--- config.mk ---
export PLATFORM = ihp-sg13g2
export DESIGN_NAME = dec_8b10b_flat
export DESIGN_NICKNAME = d
export VERILOG_FILES = /design/src/rtl/pkg_8b10b.sv /design/src/rtl/dec_8b10b_if.sv /design/src/rtl/dec_8b10b_lut.sv /design/src/rtl/dec_8b10b.sv /design/src/flat_wrapper.sv
export SDC_FILE = /design/constraint.sdc
export NUM_CORES = 1
export LEC_CHECK = 0
export ABC_CLOCK_PERIOD_IN_PS = 1900
export BUFFER_PORTS_ARGS = -buffer_cell sg13g2_buf_4
export CELL_PAD_IN_SITES_DETAIL_PLACEMENT = 2
export CELL_PAD_IN_SITES_GLOBAL_PLACEMENT = 2
export CORE_UTILIZATION = 34
export CTS_CLUSTER_SIZE = 7
export DETAILED_ROUTE_END_ITERATION = 6
export PLACE_DENSITY_LB_ADDON = 0.1
export SLEW_MARGIN = 0
export SYNTH_ARGS = -nofsm -noshare
export SYNTH_HDL_FRONTEND = slang
export SYNTH_SLANG_ARGS = --single-unit
--- constraint.sdc ---
create_clock -name clk -period 1.9 [get_ports clk]
set_input_delay 0.095 -clock clk [delete_from_list [all_inputs] [get_ports clk]]
set_output_delay 0.095 -clock clk [all_outputs]
set_load 0.01 [all_outputs]
--- src/rtl/pkg_8b10b.sv ---
// Shared 8b/10b definitions used by both the encoder and decoder: code tables,
// popcount helper and the receive sync FSM state type.
package pkg_8b10b;

  typedef enum logic {
    ST_ACQ  = 1'b0,
    ST_SYNC = 1'b1
  } sync_state_t;

  // 6b sub-blocks, bit 5 = a ... bit 0 = i, indexed by byte bits [4:0]
  localparam logic [5:0] ENC6_RD0 [32] = '{
    6'b100111, 6'b011101, 6'b101101, 6'b110001, 6'b110101, 6'b101001, 6'b011001, 6'b111000,
    6'b111001, 6'b100101, 6'b010101, 6'b110100, 6'b001101, 6'b101100, 6'b011100, 6'b010111,
    6'b011011, 6'b100011, 6'b010011, 6'b110010, 6'b001011, 6'b101010, 6'b011010, 6'b111010,
    6'b110011, 6'b100110, 6'b010110, 6'b110110, 6'b001110, 6'b101110, 6'b011110, 6'b101011
  };

  localparam logic [5:0] ENC6_RD1 [32] = '{
    6'b011000, 6'b100010, 6'b010010, 6'b110001, 6'b001010, 6'b101001, 6'b011001, 6'b000111,
    6'b000110, 6'b100101, 6'b010101, 6'b110100, 6'b001101, 6'b101100, 6'b011100, 6'b101000,
    6'b100100, 6'b100011, 6'b010011, 6'b110010, 6'b001011, 6'b101010, 6'b011010, 6'b000101,
    6'b001100, 6'b100110, 6'b010110, 6'b001001, 6'b001110, 6'b010001, 6'b100001, 6'b010100
  };

  // 4b sub-blocks, bit 3 = f ... bit 0 = j, indexed by byte bits [7:5]
  localparam logic [3:0] ENC4_RD0 [8] = '{
    4'b1011, 4'b1001, 4'b0101, 4'b1100, 4'b1101, 4'b1010, 4'b0110, 4'b1110
  };

  localparam logic [3:0] ENC4_RD1 [8] = '{
    4'b0100, 4'b1001, 4'b0101, 4'b0011, 4'b0010, 4'b1010, 4'b0110, 4'b0001
  };

  function automatic logic [3:0] popcount10(input logic [9:0] v);
    logic [3:0] n;
    n = '0;
    for (int unsigned i = 0; i < 10; i++) begin
      n = n + {3'b000, v[i]};
    end
    return n;
  endfunction

endpackage

--- src/rtl/dec_8b10b_if.sv ---
// Receive-side word bus between deserializer, decoder and downstream logic.
interface dec_8b10b_if #(
  parameter int unsigned ERR_CNT_W = 16
);
  logic                 in_valid;
  logic [9:0]           code_in;
  logic                 err_clr;
  logic                 out_valid;
  logic [7:0]           data_out;
  logic                 code_err;
  logic                 disp_err;
  logic                 rd;
  logic                 in_sync;
  logic [ERR_CNT_W-1:0] err_cnt;

  modport master (
    output in_valid, code_in, err_clr,
    input  out_valid, data_out, code_err, disp_err, rd, in_sync, err_cnt
  );

  modport slave (
    input  in_valid, code_in, err_clr,
    output out_valid, data_out, code_err, disp_err, rd, in_sync, err_cnt
  );
endinterface

--- src/rtl/dec_8b10b_lut.sv ---
// Combinational reverse lookup of 6b and 4b sub-blocks in both disparity columns.
module dec_8b10b_lut
  import pkg_8b10b::*;
(
  input  logic [5:0] sb6,
  input  logic [3:0] sb4,
  input  logic       rd,
  output logic [4:0] val5,
  output logic [2:0] val3,
  output logic       found6_any,
  output logic       found6_rd,
  output logic       found4_any,
  output logic       found4_rd
);

  logic [4:0] v6_cur, v6_alt;
  logic [2:0] v4_cur, v4_alt;
  logic       h6_cur, h6_alt, h4_cur, h4_alt;

  always_comb begin
    v6_cur = '0;
    v6_alt = '0;
    h6_cur = 1'b0;
    h6_alt = 1'b0;
    for (int unsigned i = 0; i < 32; i++) begin
      if (sb6 == (rd ? ENC6_RD1[i] : ENC6_RD0[i])) begin
        h6_cur = 1'b1;
        v6_cur = 5'(i);
      end
      if (sb6 == (rd ? ENC6_RD0[i] : ENC6_RD1[i])) begin
        h6_alt = 1'b1;
        v6_alt = 5'(i);
      end
    end
  end

  always_comb begin
    v4_cur = '0;
    v4_alt = '0;
    h4_cur = 1'b0;
    h4_alt = 1'b0;
    for (int unsigned i = 0; i < 8; i++) begin
      if (sb4 == (rd ? ENC4_RD1[i] : ENC4_RD0[i])) begin
        h4_cur = 1'b1;
        v4_cur = 3'(i);
      end
      if (sb4 == (rd ? ENC4_RD0[i] : ENC4_RD1[i])) begin
        h4_alt = 1'b1;
        v4_alt = 3'(i);
      end
    end
  end

  // Current-rd column wins when a sub-block appears in both columns.
  assign val5       = h6_cur ? v6_cur : v6_alt;
  assign val3       = h4_cur ? v4_cur : v4_alt;
  assign found6_any = h6_cur | h6_alt;
  assign found6_rd  = h6_cur;
  assign found4_any = h4_cur | h4_alt;
  assign found4_rd  = h4_cur;

endmodule

--- src/rtl/dec_8b10b.sv ---
// 8b/10b receive decoder: table lookup, running disparity, sync FSM and
// saturating error counter, one cycle of latency.
module dec_8b10b
  import pkg_8b10b::*;
#(
  parameter int unsigned GOOD_WORDS = 4,
  parameter int unsigned BAD_WORDS  = 4,
  parameter int unsigned ERR_CNT_W  = 16
) (
  input  logic         clk,
  input  logic         rst,
  dec_8b10b_if.slave   bus
);

  localparam int unsigned RUN_MAX = (GOOD_WORDS > BAD_WORDS) ? GOOD_WORDS : BAD_WORDS;
  localparam int unsigned RUN_W   = $clog2(RUN_MAX + 1);
  localparam logic [RUN_W-1:0] GOOD_LIM = RUN_W'(GOOD_WORDS);
  localparam logic [RUN_W-1:0] BAD_LIM  = RUN_W'(BAD_WORDS);

  sync_state_t          state_q, state_nxt;
  logic [RUN_W-1:0]     good_q, good_nxt, good_inc;
  logic [RUN_W-1:0]     bad_q, bad_nxt, bad_inc;
  logic                 out_valid_q, code_err_q, disp_err_q, rd_q;
  logic [7:0]           data_q;
  logic [ERR_CNT_W-1:0] err_cnt_q;

  logic [4:0] val5;
  logic [2:0] val3;
  logic       f6_any, f6_rd, f4_any, f4_rd;
  logic       code_err_c, disp_err_c, word_bad;
  logic       rd_nxt;
  logic [3:0] ones;

  dec_8b10b_lut u_lut (
    .sb6        (bus.code_in[9:4]),
    .sb4        (bus.code_in[3:0]),
    .rd         (rd_q),
    .val5       (val5),
    .val3       (val3),
    .found6_any (f6_any),
    .found6_rd  (f6_rd),
    .found4_any (f4_any),
    .found4_rd  (f4_rd)
  );

  always_comb begin
    code_err_c = ~(f6_any & f4_any);
    disp_err_c = (state_q == ST_SYNC) & ~code_err_c & ~(f6_rd & f4_rd);
    word_bad   = code_err_c | disp_err_c;
    ones       = popcount10(bus.code_in);
    rd_nxt     = rd_q;
    if (ones > 4'd5) begin
      rd_nxt = 1'b1;
    end else if (ones < 4'd5) begin
      rd_nxt = 1'b0;
    end
    good_inc = (good_q >= GOOD_LIM) ? GOOD_LIM : good_q + 1'b1;
    bad_inc  = (bad_q >= BAD_LIM) ? BAD_LIM : bad_q + 1'b1;
  end

  always_comb begin
    state_nxt = state_q;
    good_nxt  = good_q;
    bad_nxt   = bad_q;
    if (bus.in_valid) begin
      if (word_bad) begin
        good_nxt = '0;
        bad_nxt  = bad_inc;
      end else begin
        good_nxt = good_inc;
        bad_nxt  = '0;
      end
      unique case (state_q)
        ST_ACQ: begin
          if (!word_bad && good_inc == GOOD_LIM) begin
            state_nxt = ST_SYNC;
            good_nxt  = '0;
            bad_nxt   = '0;
          end
        end
        ST_SYNC: begin
          if (word_bad && bad_inc == BAD_LIM) begin
            state_nxt = ST_ACQ;
            good_nxt  = '0;
            bad_nxt   = '0;
          end
        end
        default: state_nxt = ST_ACQ;
      endcase
    end
  end

  always_ff @(posedge clk or negedge rst) begin
    if (!rst) begin
      state_q     <= ST_ACQ;
      good_q      <= '0;
      bad_q       <= '0;
      out_valid_q <= 1'b0;
      data_q      <= '0;
      code_err_q  <= 1'b0;
      disp_err_q  <= 1'b0;
      rd_q        <= 1'b0;
      err_cnt_q   <= '0;
    end else begin
      state_q     <= state_nxt;
      good_q      <= good_nxt;
      bad_q       <= bad_nxt;
      out_valid_q <= bus.in_valid;
      if (bus.in_valid) begin
        data_q     <= code_err_c ? 8'h00 : {val3, val5};
        code_err_q <= code_err_c;
        disp_err_q <= disp_err_c;
        rd_q       <= rd_nxt;
      end
      if (bus.err_clr) begin
        err_cnt_q <= '0;
      end else if (bus.in_valid && word_bad && err_cnt_q != '1) begin
        err_cnt_q <= err_cnt_q + 1'b1;
      end
    end
  end

  assign bus.out_valid = out_valid_q;
  assign bus.data_out  = data_q;
  assign bus.code_err  = code_err_q;
  assign bus.disp_err  = disp_err_q;
  assign bus.rd        = rd_q;
  assign bus.in_sync   = (state_q == ST_SYNC);
  assign bus.err_cnt   = err_cnt_q;

endmodule
--- src/flat_wrapper.sv ---
// flat-port wrapper written by rule: the top's interface ports become plain ports
module dec_8b10b_flat import pkg_8b10b::*;
#(
  parameter int unsigned GOOD_WORDS = 4,
  parameter int unsigned BAD_WORDS  = 4,
  parameter int unsigned ERR_CNT_W  = 16
)
  (clk, rst, bus_in_valid, bus_code_in, bus_err_clr, bus_out_valid, bus_data_out, bus_code_err, bus_disp_err, bus_rd, bus_in_sync, bus_err_cnt);
  dec_8b10b_if #(.ERR_CNT_W(ERR_CNT_W)) bus_i ();
  input  logic clk;
  input  logic rst;
  input wire logic [$bits(bus_i.in_valid)-1:0] bus_in_valid;
  input wire logic [$bits(bus_i.code_in)-1:0] bus_code_in;
  input wire logic [$bits(bus_i.err_clr)-1:0] bus_err_clr;
  output wire logic [$bits(bus_i.out_valid)-1:0] bus_out_valid;
  output wire logic [$bits(bus_i.data_out)-1:0] bus_data_out;
  output wire logic [$bits(bus_i.code_err)-1:0] bus_code_err;
  output wire logic [$bits(bus_i.disp_err)-1:0] bus_disp_err;
  output wire logic [$bits(bus_i.rd)-1:0] bus_rd;
  output wire logic [$bits(bus_i.in_sync)-1:0] bus_in_sync;
  output wire logic [$bits(bus_i.err_cnt)-1:0] bus_err_cnt;
  assign bus_i.in_valid = bus_in_valid;
  assign bus_i.code_in = bus_code_in;
  assign bus_i.err_clr = bus_err_clr;
  assign bus_out_valid = bus_i.out_valid;
  assign bus_data_out = bus_i.data_out;
  assign bus_code_err = bus_i.code_err;
  assign bus_disp_err = bus_i.disp_err;
  assign bus_rd = bus_i.rd;
  assign bus_in_sync = bus_i.in_sync;
  assign bus_err_cnt = bus_i.err_cnt;
  dec_8b10b #(.GOOD_WORDS(GOOD_WORDS), .BAD_WORDS(BAD_WORDS), .ERR_CNT_W(ERR_CNT_W)) u_core (.clk(clk), .rst(rst), .bus(bus_i));
endmodule
# ---- After elaboration in Yosys (flattened, before gate mapping)
# Index checks and enable logic that the tools add are counted.
# W data, S select, Z words.
dict set report word_totals {
  register_bits 35
  latchBits 0
  ramBits 0
  rom_bits 0
  output_inout_bits 29
  wordCells 314
  n_memories 0
}
dict set report classes {
  n_addsub 12
  mul 0
  div 0
  n_lt_le_gt_ge 4
  eq_ne 61
  shifts 0
  n_mux 210
  n_bitwise 10
  n_reduce_logical 8
}
# cell n
set ops {}
lappend ops {{$mux W5} 40}
lappend ops {{$eq A6 B6 Y1} 28}
lappend ops {{$mux W6} 28}
lappend ops {{$mux W1} 87}
lappend ops {{$mux W3} 28}
lappend ops {{$mux W4} 17}
lappend ops {{$eq A6 B6 Y1 const B} 9}
lappend ops {{$eq A6 B5 Y1 const B} 6}
lappend ops {{$add A4 B1 Y4} 8}
lappend ops {{$eq A4 B4 Y1} 8}
lappend ops {{$mux W16} 2}
lappend ops {{$eq A6 B4 Y1 const B} 3}
lappend ops {{$add A16 B1 Y16 const B} 1}
lappend ops {{$ne A16 B16 Y1 const B} 1}
lappend ops {{$pmux W3 S2} 2}
lappend ops {{$eq A4 B3 Y1 const B} 2}
lappend ops {{$eq A4 B4 Y1 const B} 2}
lappend ops {{$mux W2} 4}
lappend ops {{$mux W8} 1}
lappend ops {{$add A3 B1 Y3 const B} 2}
lappend ops {{$eq A3 B3 Y1 const B} 2}
lappend ops {{$ge A3 B3 Y1 const B} 2}
lappend ops {{$and A1 B1 Y1} 4}
lappend ops {{$gt A4 B3 Y1 const B} 1}
lappend ops {{9 further kinds} 17}

# ---- Longest topological paths before layout
# Gate-level depths: netlist (run 1).
dict set report depth {
  depth_word 43
  ltp_mapped 15
  ltp_nobuf 9
}

# ---- Modules after synthesis
# From an unflattened synthesis (run 1), not the netlist that was laid out.
dict set report unflattened {
  hier_cells 489
  hier_area_um2 6171.7
}
# mod n_inst cells_per_inst area_per_inst_um2 seq_area_each_um2
set by_module_without_submodules {}
lappend by_module_without_submodules {dec_8b10b 1 202 3376.3 1714.6}
lappend by_module_without_submodules {dec_8b10b_lut 1 287 2795.4 0.0}

# ---- Worst setup path before layout (run 1)
# Ideal clock, no wire load.
dict set report synth_timing {
  kind {reg-to-reg}
  start {register u_core.rd_q, in the netlist u_core.bus.rd}
  end {register u_core.err_cnt_q[4], in the netlist u_core.bus.err_cnt[4]}
  setup_ns 0.126
  arrival_ns 1.738
  required_time_ns 1.774
  slack_ns 0.036
  stages_incl_launch_ff 14
  cell_sequence {dfrbpq_1 > buf_8 > buf_8 > mux2_1 > o21ai_1 > o21ai_1 > or4_1 > or4_1 > buf_4 > a221oi_1 > buf_8 > buf_16 > nand3_1 > a21oi_1}
}
dict set report synth_between {
  elab_chain_len 42
}
# element line
set synth_rtl {}
lappend synth_rtl {{from (decl)} dec_8b10b.sv:23} ;# logic out_valid_q, code_err_q, disp_err_q, rd_q;
lappend synth_rtl {{from (signal assigned)} dec_8b10b.sv:113} ;# rd_q <= rd_nxt;
lappend synth_rtl {{$mux W6 (on tied branches)} {dec_8b10b_lut.sv:26, dec_8b10b_lut.sv:30}}
lappend synth_rtl {{$eq A6 B6 Y1 (on tied branches)} {dec_8b10b_lut.sv:26, dec_8b10b_lut.sv:30}}
lappend synth_rtl {{$mux W1 (on tied branches) (32 in series)} {dec_8b10b_lut.sv:26, dec_8b10b_lut.sv:30}}
lappend synth_rtl {{$or A1 B1 Y1} dec_8b10b_lut.sv:57} ;# assign found6_any = h6_cur | h6_alt;
lappend synth_rtl {{$and A1 B1 Y1} dec_8b10b.sv:47} ;# code_err_c = ~(f6_any & f4_any);
lappend synth_rtl {{$and A1 B1 Y1 (2 in series)} dec_8b10b.sv:48} ;# disp_err_c = (state_q == ST_SYNC) & ~code_err_c & ~(f6_rd & f4_rd);
lappend synth_rtl {{$or A1 B1 Y1 *} dec_8b10b.sv:49} ;# word_bad = code_err_c | disp_err_c;
lappend synth_rtl {{$logic_and A1 B1 Y1 * (2 in series)} dec_8b10b.sv:117} ;# end else if (bus.in_valid && word_bad && err_cnt_q != '1) begin
lappend synth_rtl {{$reduce_bool A2 Y1 (no source line) *} n/a}
lappend synth_rtl {{to (signal assigned)} dec_8b10b.sv:118} ;# err_cnt_q <= err_cnt_q + 1'b1;
lappend synth_rtl {{to (decl)} dec_8b10b.sv:25} ;# logic [ERR_CNT_W-1:0] err_cnt_q;
# Mark *: on every way between the ends. The rest lies on a longest branch, timed or not.
# A chain may end at the register's enable or synchronous reset.

# ---- Worst setup path in the final report (run 1)
dict set report layout_timing {
  start {register u_core.rd_q, in the netlist u_core.bus.rd}
  end {register u_core.err_cnt_q[12], in the netlist u_core.bus.err_cnt[12]}
}
# The elaborated chain is that of the path after synthesis.

==> summary.md, run 1 <==
| Metric | Value |
|---|---|
| Status | finished, violations left |
| Violated checks | negative setup slack |
| Clk slew on worst S/H paths | 30 ps |
| Synth top area cells | dfrbpq_1 (25%), o21ai_1 (7.0%), nand3_1 (5.2%) |
| Max Buffers Root-to-Sink | 2 |
| Synth top cells by count | o21ai_1 (52), nor2_1 (47), nand3_1 (39) |
| Least-Margin Pin Slew | 287 ps |
| Seq pwr share | 41.8% |
| RSZ-0062 raised after global routing | true |
| Final setup margin | -285 ps |
| Crit-path max FO | 8 |
| GP Congestion | 0.474 |
| Root Driver | buf_8 |
| Crit. End Element | register |
| Final HPWL DP | 16.5 mm |
| Die span in y | 176 microns |
| Core Box Area | 0.0197 sq mm |
| Final Cycle Share | 115% |
| Starting Density | 34.5% |
| Fillers | 1428 |
| CP arrival | 2230 ps |
| Final setup violation count | 31 |
| Total GRT Usage | 9.17% |
| # rows | 37 |
| Fmax | 458 MHz |
| Pin count of the biggest net entering global routing | 9 |
| Net Sw Frac | 30.3% |
| Most used DFF post-synth | dfrbpq_1 |
| I/O Buffers | 42 |
| Final ANT Viol Nets | 0 |
| First-pass GRT wire length | 32.8 mm |
| Worst hold start | bus_in_valid |
| Vias in the first global route | 4680 |
| N_taps | 0 |
| Synth Net Count | 553 |
| Share of layout cells above drive strength 1 | 13.3% |
| Drt first pass iters | 5 |
| CTS Buf Count | 9 |
| Cells after Synth | 539 |
| Pwr Density | 357 mW/mm^2 |
| Chip width | 176 microns |
| Setup crit start kind | register |
| Post-synthesis cell type count | 32 |
| P&R area growth vs syn | 23.0% |
| Synth area leader | dfrbpq_1 |
| Drt drc | 0 |
| Placed Area | 0.00787 sq mm |
| Crit path launch | u_core.bus.rd$_DFFE_PN0P_ |
| Hold_buf cts | 0 |
| Clock sink count | 35 |
| Worst skew pair latency | 170 ps |
| Pint | 2.08 mW |
| Syn avg cell area | 12.6 sq um |
| #FFs+latches synth | 35 |
| Max-cap viol count | 0 |
| Vias | 4444 |
| Synth warn | 1 |
| Wire per inst | 30.3 microns |
| HP Class | input pin to register |
| Final Cell Area | 0.00835 sq mm |
| # diodes | 0 |
| IR drop worst, VDD | 0.00449 V |
| Logic gate share of total power | 38.7% |
| Max-fanout violation count | 0 |
| Net Switching | 901 uW |
| Worst Hold Slack | 23.2 ps |
| Fin Clk Skew | 2.65 ps |
| FF-to-FF Start | u_core.bus.rd$_DFFE_PN0P_ |
| Hold Violations, Final | 0 |
| Iteration-0 DRC Markers | 244 |
| Pins Over Slew Limit | 0 |
| Vias per std cell | 6.38 |
| Overflow after GRT | 0 |
| Period minus WS final | 2180 ps |
| Sequential share of the synthesized area | 25.3% |
| Kind of critical path | register to register |
| Final Net Count | 708 |
| Slew HR | 88.6% |
| CP required | 1940 ps |
| Cell Area, Synth | 0.00679 sq mm |
| CTS tree | done |
| Die ar. | 0.0311 sq mm |
| H-Tree Depth | 3 |
| Count leader, synth | o21ai_1 |
| IO Pins | 43 |
| Top cell type's share of synthesized area | 25.3% |
| Antenna violations before repair | 0 |
| Clock power share | 19.6% |
| Post-Route WL | 21.1 mm |
| Leak | 727 nW |
[logic make-up (layout without fill, tap and decap cells)]
family / count (synthesis) / after routing / share of synthesized area [%]
AND/OR/NAND/NOR: 248 / 248 / 33.0
AO/OA/AOI/OAI: 143 / 143 / 21.7
flip-flops: 35 / 35 / 25.3
multiplexers: 12 / 12 / 3.21
XOR/XNOR: 21 / 21 / 4.49
buffers and inverters: 80 / 238 / 12.3
[power by group through the flow]
stage	combinational [mW]	sequential, mW	clock, mW
6_report	1.15	1.24	0.583
5_1_grt	1.26	1.26	0.617
4_1_cts	1.13	1.25	0.593
3_5_place_dp	1.06	1.25	0
3_3_place_gp	1.03	1.24	0
2_1_floorplan	0.693	1.24	0
[area by class of cell]
type | instances | area, sq um | share of cell area, %
flip-flops and latches | 35 | 1720 | 20.6
inverters | 35 | 194 | 2.33
repair buffers | 189 | 1950 | 23.3
clock inverters | 5 | 27.2 | 0.326
clock buffers | 9 | 212 | 2.54
multi-input cells | 424 | 4250 | 50.9
[stage by stage]
step	power [mW]	utilization (%)	setup slack, ps	cells	setup TNS [ps]
2_1_floorplan	1.93	-	35.6	539	0
3_3_place_gp	2.27	40.0	-44.9	662	-222
3_5_place_dp	2.31	40.0	-97.2	662	-801
4_1_cts	2.97	42.4	-37.3	697	-300
5_1_grt	3.13	42.4	-419	697	-9580
6_report	2.98	42.4	-285	697	-4630
[cell usage in the layout, fill, tap and decap left out, types with 22 or more instances in the layout]
master and instances:
a21o_1 23, a21oi_1 34, a22oi_1 23, buf_1 112, buf_4 45, buf_8 22
dfrbpq_1 34, inv_1 38, nand2_1 32, nand3_1 39, nor2_1 46, nor2b_1 23
nor3_1 24, o21ai_1 52
[per-layer routing]
metal	track usage, %	routed length, microns
Metal2	24.7	11800
Metal3	13.2	8660
Metal4	0	685
Metal5	0	0
[critical path: stages, from the launching register on]
cell	delay, ps
dfrbpq_2	220
buf_8	90
and2_1	80
a22oi_1	160
o21ai_1	130
a221oi_1	180
buf_1	130
nand4_1	150
or4_1	230
a221oi_1	200
buf_4	190
buf_8	100
nand3_1	110
a21oi_2	90
[state kept, by name, summed over array words and instances (netlist names), 3 cells and up]
signal,flops
u_core.bus.data_out,8
u_core.bus.err_cnt,16
u_core.good_q,3
u_core.bad_q,3
[final timing paths]
kind	end	slack [ps]	cells after the start
worst min register to register	u_core.bus.data_out[5]$_DFFE_PN0P_	300	2
worst max-delay path	u_core.bus.err_cnt[12]$_DFFE_PN0P_	-280	13
worst max register to register	u_core.bus.err_cnt[12]$_DFFE_PN0P_	-280	13
min in group asynchronous	u_core.bus.data_out[3]$_DFFE_PN0P_	160	1
max in group asynchronous	u_core.bus.data_out[7]$_DFFE_PN0P_	1200	3
worst min-delay path	u_core.bus.out_valid$_DFF_PN0_	20	1
[what timing repair did]
| item | CTS | global route |
|---|---|---|
| endpoints found under the setup margin | 17 | 32 |
| setup buffers | 23 | 5 |
| gates resized for setup | 11 | 4 |
| pin swaps | 24 | 18 |
Power figures use the tool's default switching activity.
==> run 2, diff against run 1 <==
--- a/config.mk
+++ b/config.mk
@@ -5,11 +5,12 @@
 export SDC_FILE = /design/constraint.sdc
 export NUM_CORES = 1
 export LEC_CHECK = 0
-export ABC_CLOCK_PERIOD_IN_PS = 1900
+export ABC_CLOCK_PERIOD_IN_PS = 2400
 export BUFFER_PORTS_ARGS = -buffer_cell sg13g2_buf_4
 export CELL_PAD_IN_SITES_DETAIL_PLACEMENT = 2
 export CELL_PAD_IN_SITES_GLOBAL_PLACEMENT = 2
-export CORE_UTILIZATION = 34
+export CORE_ASPECT_RATIO = 1.4
+export CORE_UTILIZATION = 38
 export CTS_CLUSTER_SIZE = 7
 export DETAILED_ROUTE_END_ITERATION = 6
 export PLACE_DENSITY_LB_ADDON = 0.1
==> constraint.sdc (replaced) <==
create_clock -name clk -period 2.4 [get_ports clk]
set_input_delay 0.12 -clock clk [delete_from_list [all_inputs] [get_ports clk]]
set_output_delay 0.12 -clock clk [all_outputs]
set_load 0.01 [all_outputs]
==> run 2 against run 1 <==
Compared with the run above: the flow now finishes without violations; via count fell by 5.5%; combinational power down 35%; global-route usage rose by 0.33 points; clock power decreased by 22%; sequential power shrank 20%; routed wire length decreased by 7.8%; flip-flop and latch count did not move; clock skew hardly changed.
==> summary.md, run 2 (synthesis gave the netlist of run 1 again) <==
| Metric | Value |
|---|---|
| Overflow after GRT | 0 |
| Die span in y | 193 microns |
| Starting Density | 39.0% |
| Setup Buffers After CTS | 0 |
| Slowest stage delay, CP | 270 ps |
| Worst skew pair latency | 170 ps |
| Setup crit start kind | register |
| Crit-path max FO | 7 |
| Antenna violations before repair | 0 |
| Slew HR | 84.1% |
| Max-cap viol count | 0 |
| # diodes | 0 |
| Pins Over Slew Limit | 0 |
| Final ANT Viol Nets | 0 |
| Drt drc | 0 |
| Setup_tns | 0 ps |
| Max-fanout violation count | 0 |
| Final Net Count | 625 |
| First-pass GRT wire length | 30.7 mm |
| CP Buf/Inv Count | 3 |
| Core Box Area | 0.0174 sq mm |
| # rows | 41 |
| Total GRT Usage | 9.50% |
| Crit path max-delay family | simple AND/OR/NAND/NOR gates |
| Post-Route WL | 19.5 mm |
| Period minus WS final | 2220 ps |
| Pin count of the biggest net entering global routing | 9 |
| Most frequent cells in the layout | buf_1 (60), o21ai_1 (52), nor2_1 (47), buf_4 (43), nand3_1 (39) |
| Iteration-0 DRC Markers | 333 |
| Crit. End Element | register |
| I/O Buffers | 42 |
| IO Pins | 43 |
| IR drop worst, VDD | 0.00548 V |
| Final Cycle Share | 92.7% |
| Most common cell after layout, fill and taps aside | buf_1 |
| Drt first pass iters | 7 |
| Max reg flops | 16 |
| Hold Violations, Final | 0 |
| Clk slew on worst S/H paths | 30 ps |
| Crit-path cells | buf_1 -> mux2_1 -> o21ai_1 -> o21ai_1 -> or4_1 -> or4_1 -> a221oi_1 -> buf_1 -> buf_1 -> nand3_1 -> a21oi_1 |
| Fmax | 450 MHz |
| Wire per inst | 31.7 microns |
| Vias | 4198 |
| Vias per std cell | 6.84 |
| HP Class | input pin to async pin |
| N_taps | 0 |
| CP arrival | 2270 ps |
| Slowest-stage cell, CP | mux2_1 |
| Pwr Density | 293 mW/mm^2 |
| GP Congestion | 0.526 |
| Hold_buf cts | 0 |
| Final HPWL DP | 16.1 mm |
| H-Tree Depth | 3 |
| CP required | 2440 ps |
| Worst Hold Slack | 160 ps |
| Leak | 629 nW |
| CTS tree | done |
| Status | finished, final reports clean |
| Max Buffers Root-to-Sink | 2 |
| Least-Margin Pin Slew | 399 ps |
| Fin Clk Skew | 2.74 ps |
| Chip width | 148 microns |
| CP dominant cell by count | buf_1 |
| P&R area growth vs syn | 10.1% |
| RSZ-0062 raised after global routing | false |
| Final setup violation count | 0 |
| Die ar. | 0.0286 sq mm |
| Clock sink count | 35 |
| Kind of critical path | register to register |
| Share of layout cells above drive strength 1 | 9.45% |
| Vias in the first global route | 4331 |
| CTS Buf Count | 9 |
| Root Driver | buf_8 |
run 2: layout make-up:
| class | count | area, sq um |
|---|---|---|
| Sequential cell | 35 | 1710 |
| Fill cell | 1269 | 9930 |
| Inverter | 35 | 194 |
| Multi-Input combinational cell | 424 | 4240 |
| Clock inverter | 5 | 27.2 |
| Timing Repair Buffer | 106 | 1090 |
| Clock buffer | 9 | 212 |
run 2: final timing paths:
kind,from,end,slack (ps),cells after the start
min in group clk,bus_err_clr,u_core.bus.err_cnt[15]$_DFFE_PN0P_,170,4
min reg2reg,u_core.bus.data_out[3]$_DFFE_PN0P_,u_core.bus.data_out[3]$_DFFE_PN0P_,300,2
max,u_core.bus.rd$_DFFE_PN0P_,u_core.bus.err_cnt[12]$_DFFE_PN0P_,180,11
max reg2reg,u_core.bus.rd$_DFFE_PN0P_,u_core.bus.err_cnt[12]$_DFFE_PN0P_,180,11
max in group asynchronous,rst,u_core.bus.data_out[1]$_DFFE_PN0P_,1750,3
min,rst,u_core.bus.err_cnt[3]$_DFFE_PN0P_,160,1
run 2: layer usage:
metal	vias up	GRT usage (%)	wire length, microns
Metal5	-	0	0
Metal3	138	11.6	7180
Metal2	2001	27.7	11000
Metal4	0	0.743	1280
Metal1	2059	-	-
run 2: stage by stage:
stage                     worst slack (ps)  instance area, sq um  power, mW  std cells  utilization [%]
after global placement                 236                  7230       1.71        600             41.6
after CTS                              144                  7470       2.20        614             42.9
final                                  176                  7480       2.19        614             42.9
after floorplan                        536                  6790       1.53        539                -
after global routing                  24.6                  7480       2.32        614             42.9
after detailed placement               155                  7230       1.74        600             41.6
run 2: worst reg2reg max path: stages, from the launching register on:
cell      delay [ps]
dfrbpq_1         230
buf_1            190
mux2_1           270
o21ai_1           90
o21ai_1          120
or4_1            260
or4_1            240
a221oi_1         140
buf_1            170
buf_1            180
nand3_1          130
a21oi_1           90
run 2: timing repair:
action	4_1_cts	5_1_grt
hold endpoints to repair	0	0
resized for setup	0	1
setup endpoints to repair	0	4
run 2: report_power, final:
| group | switching, mW | internal (mW) |
|---|---|---|
| clock | 0.172 | 0.281 |
| combinational | 0.430 | 0.317 |
| sequential | 0.0649 | 0.922 |
==> run 3, diff against run 2 <==
--- a/config.mk
+++ b/config.mk
@@ -5,12 +5,13 @@
 export SDC_FILE = /design/constraint.sdc
 export NUM_CORES = 1
 export LEC_CHECK = 0
+export ABC_AREA = 1
 export ABC_CLOCK_PERIOD_IN_PS = 2400
 export BUFFER_PORTS_ARGS = -buffer_cell sg13g2_buf_4
 export CELL_PAD_IN_SITES_DETAIL_PLACEMENT = 2
 export CELL_PAD_IN_SITES_GLOBAL_PLACEMENT = 2
 export CORE_ASPECT_RATIO = 1.4
-export CORE_UTILIZATION = 38
+export CORE_UTILIZATION = 35
 export CTS_CLUSTER_SIZE = 7
 export DETAILED_ROUTE_END_ITERATION = 6
 export PLACE_DENSITY_LB_ADDON = 0.1
==> run 3 against run 2 <==
Compared with the run above: power grew 19%; largest cell class unchanged; maximum frequency grew 0.97%; area after synthesis shrank 18%; final area shrank 14%; worst setup slack gained 21 ps; highest routed layer unchanged.
==> summary.md, run 3 <==
| Metric | Value |
|---|---|
| Final Power | 2.61 mW |
| Metal2 wire length | 8.51 mm |
| Worst Hold Slack | 50.9 ps |
| N_taps | 0 |
| Final Cell Area | 0.00642 sq mm |
| P&R area growth vs syn | 14.9% |
| IO Pins | 43 |
| Final HPWL DP | 11.9 mm |
| Most common cell after layout, fill and taps aside | inv_1 |
| Synth top area cells | dfrbpq_1 (31%), nand2_1 (9.0%), inv_1 (7.6%) |
| Drt drc | 0 |
| Count leader, synth | inv_1 |
| # rows | 39 |
| Hold path cells | 1 |
| Synth Net Count | 499 |
| Worst hold start | bus_in_valid |
| Most used DFF post-synth | dfrbpq_1 |
| Worst reg-to-reg setup slack | 200 ps |
| Pin count of the biggest net entering global routing | 9 |
| Metal4 routed WL | 465 microns |
| Post-Route WL | 14.2 mm |
| FF-to-FF End | u_core.bus.err_cnt[4]$_DFFE_PN0P_ |
| Period minus WS final | 2200 ps |
| Slowest-stage cell, CP | dfrbpq_2 |
| #FFs+latches synth | 35 |
| Clock sink count | 35 |
| Max reg flops | 16 |
| Starting Density | 35.7% |
| Syn avg cell area | 11.5 sq um |
| Hold Violations, Final | 0 |
| Least-Margin Pin Slew | 282 ps |
| CP required | 2450 ps |
| Vias in the first global route | 3391 |
| FF-to-FF Start | u_core.bus.err_cnt[0]$_DFFE_PN0P_ |
| Cells after Synth | 485 |
| Drt first pass iters | 4 |
| Final setup violation count | 0 |
| Die span in y | 184 microns |
| Hold Path End | u_core.bus.out_valid$_DFF_PN0_ |
| IR drop worst, VDD | 0.00531 V |
| Wire per inst | 25.8 microns |
| Root Driver | buf_8 |
| Setup crit start kind | register |
| Vias per std cell | 5.93 |
| HP Class | input pin to register |
| Max-fanout violation count | 0 |
| Final setup margin | 198 ps |
| Top cell type's share of synthesized area | 30.7% |
| Placed Area | 0.00607 sq mm |
| Synth top cells by count | inv_1 (78), nand2_1 (69), nor2_1 (58) |
| DP Cell Count | 526 |
| Fmax | 454 MHz |
| Synth warn | 1 |
| Pwr Density | 407 mW/mm^2 |
| Synth area leader | dfrbpq_1 |
| I/O Buffers | 42 |
| Core Box Area | 0.0156 sq mm |
| Cell Area, Synth | 0.00558 sq mm |
| Clk slew on worst S/H paths | 30 ps |
| CP dominant cell by count | nand2_2 |
| Sequential share of the synthesized area | 30.7% |
| Fin Clk Skew | 2.90 ps |
| Kind of critical path | register to register |
| GP Congestion | 0.485 |
| Crit-path max FO | 5 |
| Share of layout cells above drive strength 1 | 17.4% |
| CTS Buf Count | 9 |
| CP arrival | 2250 ps |
| Most frequent cells in the layout | inv_1 (83), nand2_1 (69), nor2_1 (58), buf_4 (44), nand3_1 (42) |
| Final Cycle Share | 91.8% |
| CTS tree | done |
| Fillers | 1155 |
| Status | finished, final reports clean |
| Metal3 wire len | 5.25 mm |
| Final Net Count | 562 |
| Overflow after GRT | 0 |
| Worst skew pair latency | 170 ps |
| H-Tree Depth | 3 |
| First-pass GRT wire length | 22.4 mm |
| Vias | 3266 |
| Slowest stage delay, CP | 210 ps |
| Max-cap viol count | 0 |
| Iteration-0 DRC Markers | 198 |
| Total GRT Usage | 7.65% |
| Crit. End Element | register |
| Post-synthesis cell type count | 29 |
| # diodes | 0 |
| Final ANT Viol Nets | 0 |
| Leak | 586 nW |
| Place WS | 95.9 ps |
| Worst reg-to-reg path cell count | 32 |
| Pins Over Slew Limit | 0 |
| Antenna violations before repair | 0 |
| Die ar. | 0.0261 sq mm |
| Chip width | 142 microns |
| Final non-filler cell total | 551 |
| Slew HR | 88.7% |
| Max Buffers Root-to-Sink | 2 |
## run 3: changes by cell type after synthesis, sizes merged, moves of 12 or more
cell / previous run / this run
nor2: 48 / 63
a21o: 23 / 8
nand2: 33 / 85
o21ai: 52 / 31
inv: 35 / 93
and2: 20 / 5
mux2: 12 / 0
a22oi: 23 / 0
buf: 45 / 16
nor2b: 23 / 8
## run 3: worst max-delay path, delay by kind of cell, from the launching register on
kind | cells | cell delay [ps]
compound gates | 1 | 70
buf+inv | 14 | 720
flops | 1 | 210
simple gates | 17 | 1100
## run 3: layout make-up
| type | instances | area (sq um) | area share, % |
|---|---|---|---|
| Clock inverter | 5 | 27.2 | 0.424 |
| Inverter | 93 | 533 | 8.31 |
| Clock buffer | 9 | 212 | 3.31 |
| Multi-Input combinational cell | 341 | 3110 | 48.4 |
| Sequential cell | 35 | 1720 | 26.8 |
| Timing Repair Buffer | 68 | 816 | 12.7 |
## run 3: per-stage QoR
stage                     TNS, ps  util, %
after global routing        -41.9     41.0
after detailed placement        0     38.8
after global placement          0     38.8
after floorplan                 0        -
final                           0     41.0
after CTS                       0     40.4
## run 3: cells by family (layout without fill, tap and decap cells)
family	Yosys count	after routing	share of synthesized area [%]
and+or+nand+nor	255	255	39.5
buffers and inverters	109	175	13.7
AOI/OAI and AO/OA	70	70	11.9
DFF	35	35	30.7
xor gates and xnor gates	16	16	4.16
## run 3: power breakdown
part | internal (mW) | switching [mW]
Combinational | 0.430 | 0.720
Clock | 0.281 | 0.175
Sequential | 0.948 | 0.0563
Total | 1.66 | 0.951
## run 3: routing by layer
metal	up-vias	part of all wire, %	GRT usage (%)
Metal1	1711	-	-
Metal2	1489	60	21.9
Metal4	0	3.3	0.0702
Metal3	66	37	9.91
Metal5	-	0	0
## run 3: how the worst max path moves through the flow
stage                                            from                            endpoint  slack [ps]  cells after the start
finish              u_core.bus.err_cnt[0]$_DFFE_PN0P_   u_core.bus.err_cnt[4]$_DFFE_PN0P_         200                     32
global route        u_core.bus.err_cnt[1]$_DFFE_PN0P_   u_core.bus.err_cnt[4]$_DFFE_PN0P_         -20                     32
CTS                 u_core.bus.err_cnt[0]$_DFFE_PN0P_   u_core.bus.err_cnt[1]$_DFFE_PN0P_          70                     32
detailed placement  u_core.bus.err_cnt[0]$_DFFE_PN0P_   u_core.bus.err_cnt[1]$_DFFE_PN0P_         100                     32
global placement    u_core.bus.err_cnt[0]$_DFFE_PN0P_   u_core.bus.err_cnt[8]$_DFFE_PN0P_         190                     32
floorplan           u_core.bus.err_cnt[0]$_DFFE_PN0P_  u_core.bus.err_cnt[14]$_DFFE_PN0P_         480                     32
## run 3: what timing repair did
item	in CTS	in global routing
hold buffers	0	0
gates resized for setup	0	8
setup buffers	0	11
endpoints found under the setup margin	0	16
endpoints found under the hold margin	0	0
